--- src/rtl/bin_to_bcd_digits.sv ---
// ============================================================================
// Module   : bin_to_bcd_digits
// Brief    : Iterative double-dabble binary-to-BCD converter that drives the
//            7-segment digit decoders (codes 0-9, 10 = minus, 11 = blank).
//            Optional macro LEADING_ZERO_BLANK_EN blanks leading zero digits.
// Revision : 1.0 - initial release
// ============================================================================
`default_nettype none

module bin_to_bcd_digits #(
    parameter int WIDTH  = 16,
    parameter int DIGITS = 5,
    parameter int SIGNED = 1
) (
    input  logic                    clock,
    input  logic                    reset_n,
    input  logic                    start,
    input  logic [WIDTH-1:0]        value,
    output logic                    busy,
    output logic                    done,
    output logic [4*(DIGITS+1)-1:0] digits
);

    localparam int               CW         = $clog2(WIDTH + 1);
    localparam int               BW         = 4 * DIGITS;
    localparam logic [CW-1:0]    c_cnt_init = CW'(WIDTH);
    localparam logic [CW-1:0]    c_cnt_one  = CW'(1);
    localparam logic [WIDTH-1:0] c_one      = WIDTH'(1);
    localparam logic [3:0]       c_minus    = 4'd10;
    localparam logic [3:0]       c_blank    = 4'd11;

    typedef enum logic [1:0] {
        S_IDLE   = 2'd0,
        S_SHIFT  = 2'd1,
        S_FORMAT = 2'd2
    } state_t;

    state_t                    r_state;
    state_t                    w_next;
    logic [WIDTH-1:0]          r_mag;
    logic [BW-1:0]             r_bcd;
    logic [CW-1:0]             r_cnt;
    logic                      r_neg;
    logic                      r_done;
    logic [4*(DIGITS+1)-1:0]   r_digits;

    logic                      w_neg;
    logic [BW-1:0]             w_adj;
    logic [BW+WIDTH-1:0]       w_shift;
    logic [BW-1:0]             w_fmt;
    logic [3:0]                w_sign;

    always_ff @(posedge clock or negedge reset_n) begin
        if (!reset_n) r_state <= S_IDLE;
        else          r_state <= w_next;
    end

    always_comb begin
        w_next = r_state;
        case (r_state)
            S_IDLE:   if (start) w_next = S_SHIFT;
            S_SHIFT:  if (r_cnt == c_cnt_one) w_next = S_FORMAT;
            S_FORMAT: w_next = S_IDLE;
            default:  w_next = S_IDLE;
        endcase
    end

    assign w_neg = (SIGNED != 0) ? value[WIDTH-1] : 1'b0;

    generate
        for (genvar g = 0; g < DIGITS; g++) begin : g_adj
            assign w_adj[4*g +: 4] = (r_bcd[4*g +: 4] >= 4'd5) ? r_bcd[4*g +: 4] + 4'd3
                                                               : r_bcd[4*g +: 4];
        end
    endgenerate

    assign w_shift = {w_adj, r_mag} << 1;

`ifdef LEADING_ZERO_BLANK_EN
    logic w_lead;
`endif

    // Digit 0 is never blanked so a zero result still shows "0".
    always_comb begin
        w_fmt = r_bcd;
`ifdef LEADING_ZERO_BLANK_EN
        w_lead = 1'b1;
        for (int k = DIGITS - 1; k > 0; k--) begin
            if (w_lead && (r_bcd[4*k +: 4] == 4'd0)) w_fmt[4*k +: 4] = c_blank;
            else                                     w_lead = 1'b0;
        end
`endif
    end

    assign w_sign = (r_neg && (r_bcd != '0)) ? c_minus : c_blank;

    always_ff @(posedge clock or negedge reset_n) begin
        if (!reset_n) begin
            r_mag    <= '0;
            r_bcd    <= '0;
            r_cnt    <= '0;
            r_neg    <= 1'b0;
            r_done   <= 1'b0;
            r_digits <= {(DIGITS+1){c_blank}};
        end else begin
            r_done <= 1'b0;
            case (r_state)
                S_IDLE: begin
                    if (start) begin
                        r_mag <= w_neg ? (~value + c_one) : value;
                        r_neg <= w_neg;
                        r_bcd <= '0;
                        r_cnt <= c_cnt_init;
                    end
                end
                S_SHIFT: begin
                    {r_bcd, r_mag} <= w_shift;
                    r_cnt          <= r_cnt - c_cnt_one;
                end
                S_FORMAT: begin
                    r_digits <= {w_sign, w_fmt};
                    r_done   <= 1'b1;
                end
                default: ;
            endcase
        end
    end

    assign busy   = (r_state != S_IDLE);
    assign done   = r_done;
    assign digits = r_digits;

endmodule

`default_nettype wire

--- config.mk ---
export PLATFORM = asap7
export DESIGN_NAME = bin_to_bcd_digits
export DESIGN_NICKNAME = d
export VERILOG_FILES = /design/src/rtl/bin_to_bcd_digits.sv
export SDC_FILE = /design/constraint.sdc
export NUM_CORES = 1
export LEC_CHECK = 0
export BUFFER_PORTS_ARGS = -buffer_cell BUFx2_ASAP7_75t_R
export CORE_MARGIN = 1.2
export CORE_UTILIZATION = 45
export CORNER = TC
export DETAILED_ROUTE_END_ITERATION = 7
export PLACE_DENSITY = 0.62
export SLEW_MARGIN = 20
export SYNTH_ARGS = -nofsm -noshare
export SYNTH_HDL_FRONTEND = slang
export SYNTH_SLANG_ARGS = --single-unit
--- constraint.sdc ---
# times in ps, capacitances in fF
create_clock -name clock -period 552 [get_ports clock]
set_input_delay 27.6 -clock clock [delete_from_list [all_inputs] [get_ports clock]]
set_output_delay 27.6 -clock clock [all_outputs]
set_load 2 [all_outputs]
==> key figures, run 1 <==
Outcome
  • Run status: finished, final reports clean

Critical path
  • Class of the most critical setup path: flop to flop
  • Sort of element at the start of the critical path: flop
  • Largest stage delay on the critical path: roughly 90 ps
  • Worst-path cell chain: INVx1 -> NAND2x1 -> BUFx3 -> OR3x1 -> OAI21x1
  • Max stage delay cell, worst path: NAND2x1
  • Register-to-register setup slack: 190 ps
  • Reg-to-reg endpoint: r_bcd[3]
  • RR Startpoint: r_state[0]
  • Crit path capture type: flop
  • Data arrival at the endpoint of the critical path: roughly 400 ps
  • Maximum fanout encountered on the critical timing path: 24
  • Crit path required time: approximately 600 ps
  • R2R cell count: 5

Pwr
  • Internal power consumption: around 0.43 mW
  • Proportion of power drawn by combinational gates: ~46%
  • Leakage Power: approximately 39 nW
  • Switching share of power: 38.45%
  • Maximum resistive drop on vdd: around 4.4 mV
  • Power dissipated by switching net loads: approximately 0.27 mW
  • Clock Power Share: ~16%
  • Sequential share of power: between 30 and 40%
  • Power Density: ~11000 nW/µm²

Layout
  • # diodes: 0
  • Commonest non-fill, non-tap cell in the layout: TIEHIx1
  • Layout area overhead: 15.00%
  • Fraction of final layout cells with drive strength greater than 1: between 20% and 30%
  • Commonest cells after routing, fill and taps aside: TIEHIx1 (68), DFFASRHQNx1 (66), INVx1 (53)
  • NumNets Final: roughly 480
  • Fin util: a little over half

Placement
  • Count of port buffers added during placement: 41
  • Final HPWL from detailed placement: approximately 640 µm
  • Global placer's final weighted congestion: between 0.5 and 0.6

Clock tree
  • CTS tree: built
  • Clk Latency, worst-skew pair: 61 ps
  • Sink count of the clock tree: between 60 and 70
  • Register clock-pin slew on the reported worst setup and hold paths: between 20 and 25 ps
  • Number of buffers created by CTS: 9
  • Deepest level of the CTS H-tree: 3
  • Max clock buf depth: 2
  • Clk Tree Root Cell: BUFx4
  • Post-CTS setup buffer count: 0

Yosys
  • Area share of the largest cell type after synthesis: a little under half
  • Top cells by area in the synthesized netlist: DFFASRHQNx1 (47%), OA21x2 (6.3%), NAND2x1 (4.7%), INVx1 (4.3%), BUFx2 (3.9%)
  • Gate Count Post-Synth: around 370
  • Simple-Gate Fraction of Synth Area: ~15%
  • Biggest area consumer among synthesized cells: DFFASRHQNx1
  • Number of unique standard cell types used by synthesis: 34
  • Flops & latches, synth: 66
  • Fraction of the mapped netlist area in adder cells: 0%
  • Fraction of the yosys area taken by sequential cells: between 40% and 50%
  • YS warnings: 1
  • Largest family of logic cells by synthesized area: compound AO/OA/AOI/OAI gates
  • Synthesized-area fraction occupied by ao, oa, aoi and oai cells: around a quarter
  • Prevailing post-synth register cell: DFFASRHQNx1
  • Xor and xnor fraction of the mapped netlist area: 4.491%
  • Mean instance size in the synthesized netlist: between 0.1 and 0.15 µm²
  • Share of synthesized flip-flops with an asynchronous set or reset: 100.0%
  • Total standard cell area after synthesis: roughly 54 µm²

Timing
  • Slew at the pin closest to its max-slew limit: ~210 ps
  • Maximum operating frequency: about 2800 MHz
  • Final Hold Violating Endpoints: 0
  • Post-route clock skew: 4.042 ps
  • Hold Slack: between 1.5 and 2 ps
  • Unrepaired setup endpoints after global routing: no
  • Worst-case headroom to the max-slew limit: roughly 33%
  • Share of the clock period used by the worst path after layout: approximately two thirds
  • Final period demand of the worst path: approximately 360 ps
  • Total negative slack for setup checks: 0 ps
  • Final max-slew violation count: 0
  • Final setup violation count: 0

Die
  • Die Y-Extent: between 10 and 15 µm
  • # IOs: 45
  • Core Box Area: approximately 110 µm²
  • Overall die area: 177.2 µm²
  • Die Width: ~13 µm
  • Number of placement rows: 39
  • Effective utilization at floorplan: a little under half

Global route
  • Wire length of the first global-routing pass: 1558 µm
  • Maximum number of pins on one net before global-route repair: 43
  • Overall overflow remaining after global route: 0
  • Global Route Usage Sum: under 10%
  • Via count of the first global-routing pass: about 3300

Detailed routing
  • Detailed Routing Iterations Pass 1: 2
  • Starting DRT DRC Count: 153
  • Detail-routed net length per standard cell: approximately 1.7 µm
  • Number of DRC violations after detailed routing: 0
  • Via count: between 3000 and 4000
  • Remaining number of nets flagged by the antenna check after routing: 0
  • Final wirelength: between 900 and 1000 µm
  • Average vias per placed instance: ~6.7

Worst hold path
  • Worst hold path class: input port to async pin

Run
  • Max-cap violations: 0
## metal layers
layer | up-vias | global-route usage, % | part of all wire [%] | wire (µm)
M1 | 1371 | - | - | -
M2 | 2048 | 14.83 | 40 | 374
M3 | 166 | 13.15 | 49 | 454
M4 | 30 | 2.152 | 7.7 | 71
M5 | 0 | 2.601 | 2.9 | 27
M6 | 0 | 0 | 0 | 0
M7 | - | 0 | 0 | 0
## worst max path at each step
| stage | startpoint | endpoint | slack (ps) | depth (start not counted) |
|---|---|---|---|---|
| after floorplan | r_bcd[2] | digits[20] | 275 | 6 |
| after global placement | r_state[1] | digits[19] | 188 | 4 |
| after detailed placement | r_state[0] | r_bcd[7] | 191 | 5 |
| after CTS | r_state[0] | r_bcd[3] | 191 | 5 |
| after global routing | r_state[0] | r_bcd[3] | 175 | 5 |
| final | r_state[0] | r_bcd[3] | 190 | 5 |
## registers in the layout, indices dropped and copies added (netlist names)
signal	count
r_state	2
r_bcd	20
digits	21
r_cnt	5
r_mag	16
r_neg	1
done	1
## critical path: cells and delay by family, from the launching register on
| family | cells | cell delay (ps) |
|---|---|---|
| and+or+nand+nor | 2 | 126 |
| buffers and inverters | 2 | 118 |
| DFF | 1 | 84 |
| AOI/OAI and AO/OA | 1 | 9 |
## Yosys cell counts (all sizes together) (2+ instances only)
cell type / instances
BUF: 34
OA31: 4
OR4: 5
AOI21: 4
NOR2: 7
OAI22: 11
AO21: 24
AND3: 10
OR5: 4
XOR2: 2
OA211: 6
AND5: 3
INV: 53
DFFASRHQN: 66
OR2: 2
NAND2: 29
OA222: 5
OA21: 33
OR3: 18
AND4: 2
AND2: 7
AO32: 10
AO222: 2
OAI21: 10
XNOR2: 13
## layout make-up
| cell class | count | area, µm² |
|---|---|---|
| Clock buffer | 16 | 1.997 |
| Fill cell | 617 | 52.69 |
| Inverter | 53 | 2.318 |
| Multi-Input combinational cell | 214 | 23.44 |
| Sequential cell | 66 | 25.02 |
| Tap cell | 78 | 2.274 |
| Tie cell | 69 | 3.018 |
| Timing Repair Buffer | 46 | 3.528 |
## kinds of logic after synthesis
group,count (synthesis)
compound gates,111
simple gates,88
buf+inv,87
other cells,2
flops,66
xor+xnor,15
## stage by stage
stage	instance area [µm²]	cells	total power, mW	worst slack [ps]
after detailed placement	59.53	525	0.5934	190.6
final	61.60	542	0.7032	189.5
after CTS	61.60	542	0.7059	191.5
after global placement	59.24	523	0.5895	188.1
after floorplan	56.50	436	0.5575	275.2
after global routing	61.60	542	0.7321	175.4
## power groups by stage
stage	logic [mW]	clock network [mW]	registers, mW
CTS	0.324	0.115	0.267
detailed placement	0.323	0	0.270
global placement	0.320	0	0.270
finish	0.323	0.114	0.267
global route	0.341	0.119	0.272
floorplan	0.317	0	0.241
## timing repair
action                                 CTS  global route
gates resized for setup                  0             0
hold buffers                             1             0
endpoints found under the hold margin    1             0
Power figures use the tool's default switching activity.
==> run 2, diff against run 1 <==
--- a/config.mk
+++ b/config.mk
@@ -5,6 +5,7 @@
 export SDC_FILE = /design/constraint.sdc
 export NUM_CORES = 1
 export LEC_CHECK = 0
+export ABC_AREA = 1
 export BUFFER_PORTS_ARGS = -buffer_cell BUFx2_ASAP7_75t_R
 export CORE_MARGIN = 1.2
 export CORE_UTILIZATION = 45
==> constraint.sdc (replaced) <==
# times in ps, capacitances in fF
create_clock -name clock -period 350 [get_ports clock]
set_input_delay 17.5 -clock clock [delete_from_list [all_inputs] [get_ports clock]]
set_output_delay 17.5 -clock clock [all_outputs]
set_load 2 [all_outputs]
==> run 2 against run 1 <==
  * Hold slack better by 1.2 ps
  * Core utilization is 1.2 points higher
  * Count of clock-buffer cells in the layout fell by 2
  * Synthesized cell count up 5.7%
  * Final area is 5.3% higher
  * Die area grew 1.0%
  * Flip-flop and latch count is the same
  * Critical path type unchanged
  * Largest cell class unchanged
==> key figures, run 2 <==
Critical path
  • Crit path top cell by count: NOR2x1
  • Data arrival at the endpoint of the critical path: 366 ps (was 403 ps)
  • Crit path capture type: flop (unchanged)
  • Class of the most critical setup path: flop to flop (unchanged)
  • Crit path required time: 394 ps (was 592 ps)
  • Sort of element at the start of the critical path: flop (unchanged)
  • Largest stage delay on the critical path: 85 ps (was 90 ps)
  • Crit path buffers/inverters: 2 (unchanged)
  • Register-to-register setup slack: 28 ps (was 190 ps)
  • Cell family contributing the most delay on the critical path: simple AND/OR/NAND/NOR gates (unchanged)
  • Max stage delay cell, worst path: DFFASRHQNx1 (was NAND2x1)
  • Maximum fanout encountered on the critical timing path: 21 (was 24)
  • Worst-path cell chain: NOR2x1 -> INVx2 -> NAND2x1 -> NOR2x1 -> BUFx2 -> OAI21x1 (was INVx1 -> NAND2x1 -> BUFx3 -> OR3x1 -> OAI21x1)

Yosys
  • Total standard cell area after synthesis: 54.24 µm² (was 53.57 µm²)
  • Most used standard cells in the synthesized netlist: INVx1 (67), DFFASRHQNx1 (66), AO21x1 (46) (was DFFASRHQNx1 (66), INVx1 (53), OA21x2 (33))
  • Share of synthesized flip-flops with an asynchronous set or reset: 100.0% (unchanged)
  • Gate Count Post-Synth: 390 (was 369)
  • Prevailing post-synth register cell: DFFASRHQNx1 (unchanged)
  • Biggest area consumer among synthesized cells: DFFASRHQNx1 (unchanged)
  • Area share of the largest cell type after synthesis: 46.13% (was 46.71%)
  • Most instantiated library cell after synthesis: INVx1 (was DFFASRHQNx1)
  • Mean instance size in the synthesized netlist: 0.1391 µm² (was 0.1452 µm²)
  • Top cells by area in the synthesized netlist: DFFASRHQNx1 (46%), AO21x1 (7.4%), NOR2x1 (6.3%), INVx1 (5.4%), OAI21x1 (4.3%) (was DFFASRHQNx1 (47%), OA21x2 (6.3%), NAND2x1 (4.7%), INVx1 (4.3%), BUFx2 (3.9%))
  • Fraction of the yosys area taken by sequential cells: 46.13% (was 46.71%)
  • Number of unique standard cell types used by synthesis: 31 (was 34)
  • YS warnings: 1 (unchanged)
  • Flops & latches, synth: 66 (unchanged)

Layout
  • Largest register FFs: 21 (unchanged)
  • Commonest cells after routing, fill and taps aside: TIEHIx1 (68), INVx1 (67), DFFASRHQNx1 (66) (was TIEHIx1 (68), DFFASRHQNx1 (66), INVx1 (53))
  • # diodes: 0 (unchanged)
  • Layout area overhead: 19.62% (was 15.00%)
  • Number of standard cells in the layout, taps in and fillers out: 600 (was 542)
  • Final non-filler cell area: 64.88 µm² (was 61.60 µm²)
  • Fraction of final layout cells with drive strength greater than 1: 23.65% (was 29.74%)
  • NumNets Final: 535 (was 478)
  • Commonest non-fill, non-tap cell in the layout: TIEHIx1 (unchanged)

Clock tree
  • Clk Tree Root Cell: BUFx4 (unchanged)
  • Register clock-pin slew on the reported worst setup and hold paths: 20 ps (about the same)
  • Number of buffers created by CTS: 9 (unchanged)
  • CTS tree: built (unchanged)
  • Max clock buf depth: 2 (unchanged)
  • Total of cells resized after clock tree synthesis: 0 (unchanged)
  • Deepest level of the CTS H-tree: 3 (unchanged)
  • Quantity of hold-fixing buffers added after cts: 18 (was 1)
  • Clk Latency, worst-skew pair: 61 ps (about the same)
  • Sink count of the clock tree: 66 (unchanged)
  • Post-CTS setup buffer count: 0 (unchanged)

Detailed routing
  • Number of DRC violations after detailed routing: 0 (unchanged)
  • Via count: 3718 (was 3615)
  • Detail-routed net length per standard cell: 1.628 µm (was 1.712 µm)
  • Final wirelength: 977 µm (was 928 µm)
  • Average vias per placed instance: 6.197 (was 6.670)
  • Remaining number of nets flagged by the antenna check after routing: 0 (unchanged)
  • Starting DRT DRC Count: 79 (was 153)
  • Detailed Routing Iterations Pass 1: 3 (was 2)

Timing
  • Unrepaired setup endpoints after global routing: no (unchanged)
  • Worst setup slack after layout: 28.06 ps (was 189.5 ps)
  • Maximum operating frequency: 3106 MHz (was 2759 MHz)
  • Final max-slew violation count: 0 (unchanged)
  • Post-route clock skew: 3.611 ps (was 4.042 ps)
  • Final period demand of the worst path: 321.9 ps (was 362.5 ps)
  • Final setup violation count: 0 (unchanged)
  • Worst-case headroom to the max-slew limit: 60.13% (was 33.04%)
  • Total negative slack for setup checks: 0 ps (unchanged)
  • Final Hold Violating Endpoints: 0 (unchanged)
  • Slew at the pin closest to its max-slew limit: 127.6 ps (was 214.3 ps)
  • Share of the clock period used by the worst path after layout: 91.98% (was 65.66%)

Global route
  • Wire length of the first global-routing pass: 1658 µm (was 1558 µm)
  • Via count of the first global-routing pass: 3450 (was 3343)
  • Global Route Usage Sum: 7.078% (was 6.670%)
  • Maximum number of pins on one net before global-route repair: 43 (unchanged)
  • Overall overflow remaining after global route: 0 (unchanged)

Outcome
  • Run status: finished, final reports clean (unchanged)

Die
  • Core Box Area: 117.8 µm² (was 114.3 µm²)
  • Die Width: 13.38 µm (was 13.31 µm)
  • Overall die area: 179.0 µm² (was 177.2 µm²)
  • # IOs: 45 (unchanged)
  • Die Y-Extent: 13.38 µm (was 13.31 µm)
  • Effective utilization at floorplan: 46.04% (was 46.87%)
  • Number of placement rows: 40 (was 39)

Pwr
  • Power Density: 18750 nW/µm² (was 11410 nW/µm²)
  • Leakage Power: 39.26 nW (was 39.36 nW)
  • Total power consumption of the routed design: 1.217 mW (was 0.7032 mW)
  • Maximum resistive drop on vdd: 8.490 mV (was 4.393 mV)

Run
  • Max-cap violations: 0 (unchanged)

Worst hold path
  • Worst hold path class: input port to flop (was input port to async pin)

Placement
  • # placed instances: 566 (was 525)
  • Worst slack at placement: 50.66 ps (was 190.6 ps)
  • Final HPWL from detailed placement: 712.6 µm (was 641.3 µm)
  • Placed Area: 61.78 µm² (was 59.53 µm²)
  • Count of port buffers added during placement: 41 (unchanged)
  • Global placer's final weighted congestion: 0.5441 (was 0.5255)
## run 2: cell count changes after synthesis, moves of 7 or more
cell and delta:
BUFx2 -20, NAND2x1 -7, OAI21x1 +10, AO21x1 +22
INVx1 +14, OR3x1 -11, XNOR2x2 -12, OA21x2 -21
NOR2x1 +32
## run 2: per-layer routing
metal | share of wire (%) | wire length, µm | vias up | GRT usage [%]
M6 | 0 | 0 | 0 | 0
M2 | 41 | 397 | 2059 | 16.33
M5 | 2.4 | 23 | 0 | 2.387
M7 | 0 | 0 | - | 0
M1 | - | - | 1458 | -
M3 | 49 | 475 | 175 | 14.01
M4 | 8.2 | 80 | 26 | 1.988
## run 2: path summary, 6_finish.rpt
kind | to | start | cells past startpoint
min in group asynchronous | digits[19] | reset_n | 3
setup reg to reg | r_mag[13] | r_state[0] | 6
hold reg to reg | r_mag[3] | r_mag[3] | 1
setup / recovery | r_mag[13] | r_state[0] | 6
hold / removal | r_mag[4] | value[4] | 4
max in group asynchronous | r_bcd[6] | reset_n | 4
## run 2: power breakdown
group          total [mW]  internal, mW  switching (mW)
sequential          0.454         0.374          0.0807
clock               0.161        0.0860          0.0745
combinational       0.602         0.282           0.320
## run 2: stage by stage
| step | util (%) | hold slack [ps] |
|---|---|---|
| floorplan | - | -9.168 |
| global placement | 52.44 | 44.40 |
| detailed placement | 52.44 | 43.90 |
| CTS | 55.01 | 0.2444 |
| global route | 55.07 | 1.805 |
| finish | 55.07 | 2.890 |
## run 2: worst reg2reg max path, stage by stage (launching register included)
cell and delay (ps):
DFFASRHQNx1 85, NOR2x1 58, INVx2 71, NAND2x1 46, NOR2x1 14, BUFx2 20, OAI21x1 11
## run 2: area by class of cell
class / count / area [µm²]
Timing Repair Buffer: 65 / 5.045
Sequential cell: 66 / 25.02
Multi-Input combinational cell: 233 / 24.49
Inverter: 72 / 3.251
Fill cell: 649 / 52.93
Tap cell: 80 / 2.333
Clock buffer: 14 / 1.648
Tie cell: 69 / 3.018
Clock inverter: 1 / 0.07290
## run 2: kinds of logic after synthesis
family / synth area share (%)
buffers and inverters: 8.548
other: 0.1613
AO/OA/AOI/OAI: 23.98
AND/OR/NAND/NOR: 17.88
XOR/XNOR: 3.306
flip-flops: 46.13
==> run 3, diff against run 2 <==
==> constraint.sdc (replaced) <==
# times in ps, capacitances in fF
create_clock -name clock -period 350 [get_ports clock]
set_input_delay 35 -clock clock [delete_from_list [all_inputs] [get_ports clock]]
set_output_delay 35 -clock clock [all_outputs]
set_load 2 [all_outputs]
==> run 3 against run 2 <==
  * Non-clock buffer count decreased by 15
  * Largest power group unchanged
  * Global-route usage is 0.13 points lower
  * Core utilization decreased by 0.93 points
  * First-iteration DRC count decreased by 3.8%
  * Fmax up 5.6%
  * Die area unchanged
  * Critical path depth fell by 1
  * Highest routed layer unchanged
  * Clock power about the same
  * Clock skew rose by 0.086 ps
==> key figures, run 3 (same netlist as run 2, synthesis figures left out) <==
Timing
  • Total negative slack for setup checks: 0 ps (unchanged)
  • Final Hold Violating Endpoints: 0 (unchanged)
  • Worst-case headroom to the max-slew limit: 57.21% (was 60.13%)
  • Maximum operating frequency: 3280 MHz (was 3106 MHz)
  • Share of the clock period used by the worst path after layout: 87.11% (was 91.98%)
  • Final max-slew violation count: 0 (unchanged)
  • Final setup violation count: 0 (unchanged)
  • Post-route clock skew: 3.696 ps (was 3.611 ps)
  • Slew at the pin closest to its max-slew limit: 136.9 ps (was 127.6 ps)
  • Final period demand of the worst path: 304.9 ps (was 321.9 ps)
  • Unrepaired setup endpoints after global routing: no (unchanged)

Clock tree
  • Sink count of the clock tree: 66 (unchanged)
  • Deepest level of the CTS H-tree: 3 (unchanged)
  • Max clock buf depth: 2 (unchanged)
  • Clk Latency, worst-skew pair: 61 ps (about the same)
  • Clk Tree Root Cell: BUFx4 (unchanged)
  • Register clock-pin slew on the reported worst setup and hold paths: 20 ps (about the same)
  • CTS tree: built (unchanged)
  • Number of buffers created by CTS: 9 (unchanged)
  • Total of cells resized after clock tree synthesis: 0 (unchanged)

Critical path
  • Class of the most critical setup path: flop to flop (unchanged)
  • Crit path capture type: flop (unchanged)
  • Maximum fanout encountered on the critical timing path: 21 (unchanged)
  • Crit path required time: 394 ps (about the same)
  • R2R cell count: 5 (was 6)
  • Sort of element at the start of the critical path: flop (unchanged)
  • Data arrival at the endpoint of the critical path: 349 ps (was 366 ps)

Global route
  • Overall overflow remaining after global route: 0 (unchanged)
  • Global Route Usage Sum: 6.949% (was 7.078%)
  • Wire length of the first global-routing pass: 1621 µm (was 1658 µm)
  • Maximum number of pins on one net before global-route repair: 43 (unchanged)
  • Via count of the first global-routing pass: 3384 (was 3450)

Die
  • Overall die area: 179.0 µm² (unchanged)
  • Number of placement rows: 40 (unchanged)
  • # IOs: 45 (unchanged)
  • Effective utilization at floorplan: 46.04% (unchanged)
  • Core Box Area: 117.8 µm² (unchanged)
  • Die Width: 13.38 µm (unchanged)
  • Die Y-Extent: 13.38 µm (unchanged)

Layout
  • Layout area overhead: 17.61% (was 19.62%)
  • Commonest cells after routing, fill and taps aside: TIEHIx1 (68), INVx1 (67), DFFASRHQNx1 (66) (unchanged)
  • Fraction of final layout cells with drive strength greater than 1: 21.39% (was 23.65%)
  • Largest register FFs: 21 (unchanged)
  • NumNets Final: 520 (was 535)
  • Fin util: 54.15% (was 55.07%)
  • Final non-filler cell area: 63.79 µm² (was 64.88 µm²)
  • Commonest non-fill, non-tap cell in the layout: TIEHIx1 (unchanged)
  • # diodes: 0 (unchanged)

Detailed routing
  • Starting DRT DRC Count: 76 (was 79)
  • Detailed Routing Iterations Pass 1: 5 (was 3)
  • Remaining number of nets flagged by the antenna check after routing: 0 (unchanged)
  • Number of DRC violations after detailed routing: 0 (unchanged)
  • Detail-routed net length per standard cell: 1.634 µm (was 1.628 µm)
  • Average vias per placed instance: 6.222 (was 6.197)
  • Via count: 3640 (was 3718)
  • Final wirelength: 956 µm (was 977 µm)

Placement
  • Final HPWL from detailed placement: 712.6 µm (unchanged)
  • Placed Area: 61.78 µm² (unchanged)
  • Count of port buffers added during placement: 41 (unchanged)
  • Global placer's final weighted congestion: 0.5441 (unchanged)

Pwr
  • Power Density: 19010 nW/µm² (was 18750 nW/µm²)
  • Leakage Power: 38.13 nW (was 39.26 nW)
  • Total power consumption of the routed design: 1.212 mW (was 1.217 mW)
  • Maximum resistive drop on vdd: 8.527 mV (was 8.490 mV)

Worst hold path
  • Cells on Worst Hold Path: 3 (was 4)
  • Worst hold path class: input port to flop (unchanged)

Outcome
  • Run status: finished, final reports clean (unchanged)

Run
  • Max-cap violations: 0 (unchanged)
## run 3: cell count changes in the layout (fill, tap and decap cells not counted)
cell   previous run  this run
BUFx2            62        47
## run 3: through the flow
stage          cells  setup WS, ps  hold WS [ps]
2_1_floorplan    457         119.1         8.332
3_3_place_gp     566         56.37         58.24
3_5_place_dp     566         50.66         57.60
4_1_cts          582         49.98        0.1634
5_1_grt          585         38.04        0.2590
6_report         585         45.13         2.444
## run 3: power breakdown
part,switching (mW),internal (mW)
clock network,0.0745,0.0860
logic,0.318,0.279
registers,0.0808,0.374
total,0.474,0.739
## run 3: cell type report
type                    instances  area, µm²
repair buffers                 50      3.951
clock buffers                  14      1.648
well taps                      80      2.333
fillers                       653      54.02
inverters                      72      3.251
multi-input cells             233      24.49
tie cells                      69      3.018
flip-flops and latches         66      25.02
clock inverters                 1    0.07290
## run 3: worst paths after layout
| kind | startpoint | endpoint | slack [ps] |
|---|---|---|---|
| setup / recovery | r_state[0] | r_mag[13] | 45 |
| hold / removal | value[6] | r_mag[6] | 2 |
| setup reg to reg | r_state[0] | r_mag[13] | 45 |
| hold reg to reg | r_mag[12] | r_mag[12] | 58 |
| max in group asynchronous | reset_n | r_bcd[6] | 240 |
| min in group asynchronous | reset_n | digits[14] | 8 |
## run 3: metal layers
metal / part of all wire (%) / global-route usage [%] / wire (µm)
M2: 41 / 16.04 / 389
M3: 48 / 13.57 / 458
M4: 8.7 / 2.142 / 83
M5: 2.5 / 2.387 / 24
M6: 0 / 0 / 0
M7: 0 / 0 / 0
## run 3: critical path, cell delays in order, from the launching register on
cell         delay, ps
DFFASRHQNx1         85
NOR2x1              57
INVx2               71
NAND2x1             36
NOR2x1              16
OAI21x1             13
## run 3: what timing repair did
action / in CTS / in global routing
setup endpoints to repair: 0 / 0
setup buffers: 0 / 0
hold buffers: 1 / 3
endpoints found under the hold margin: 8 / 3
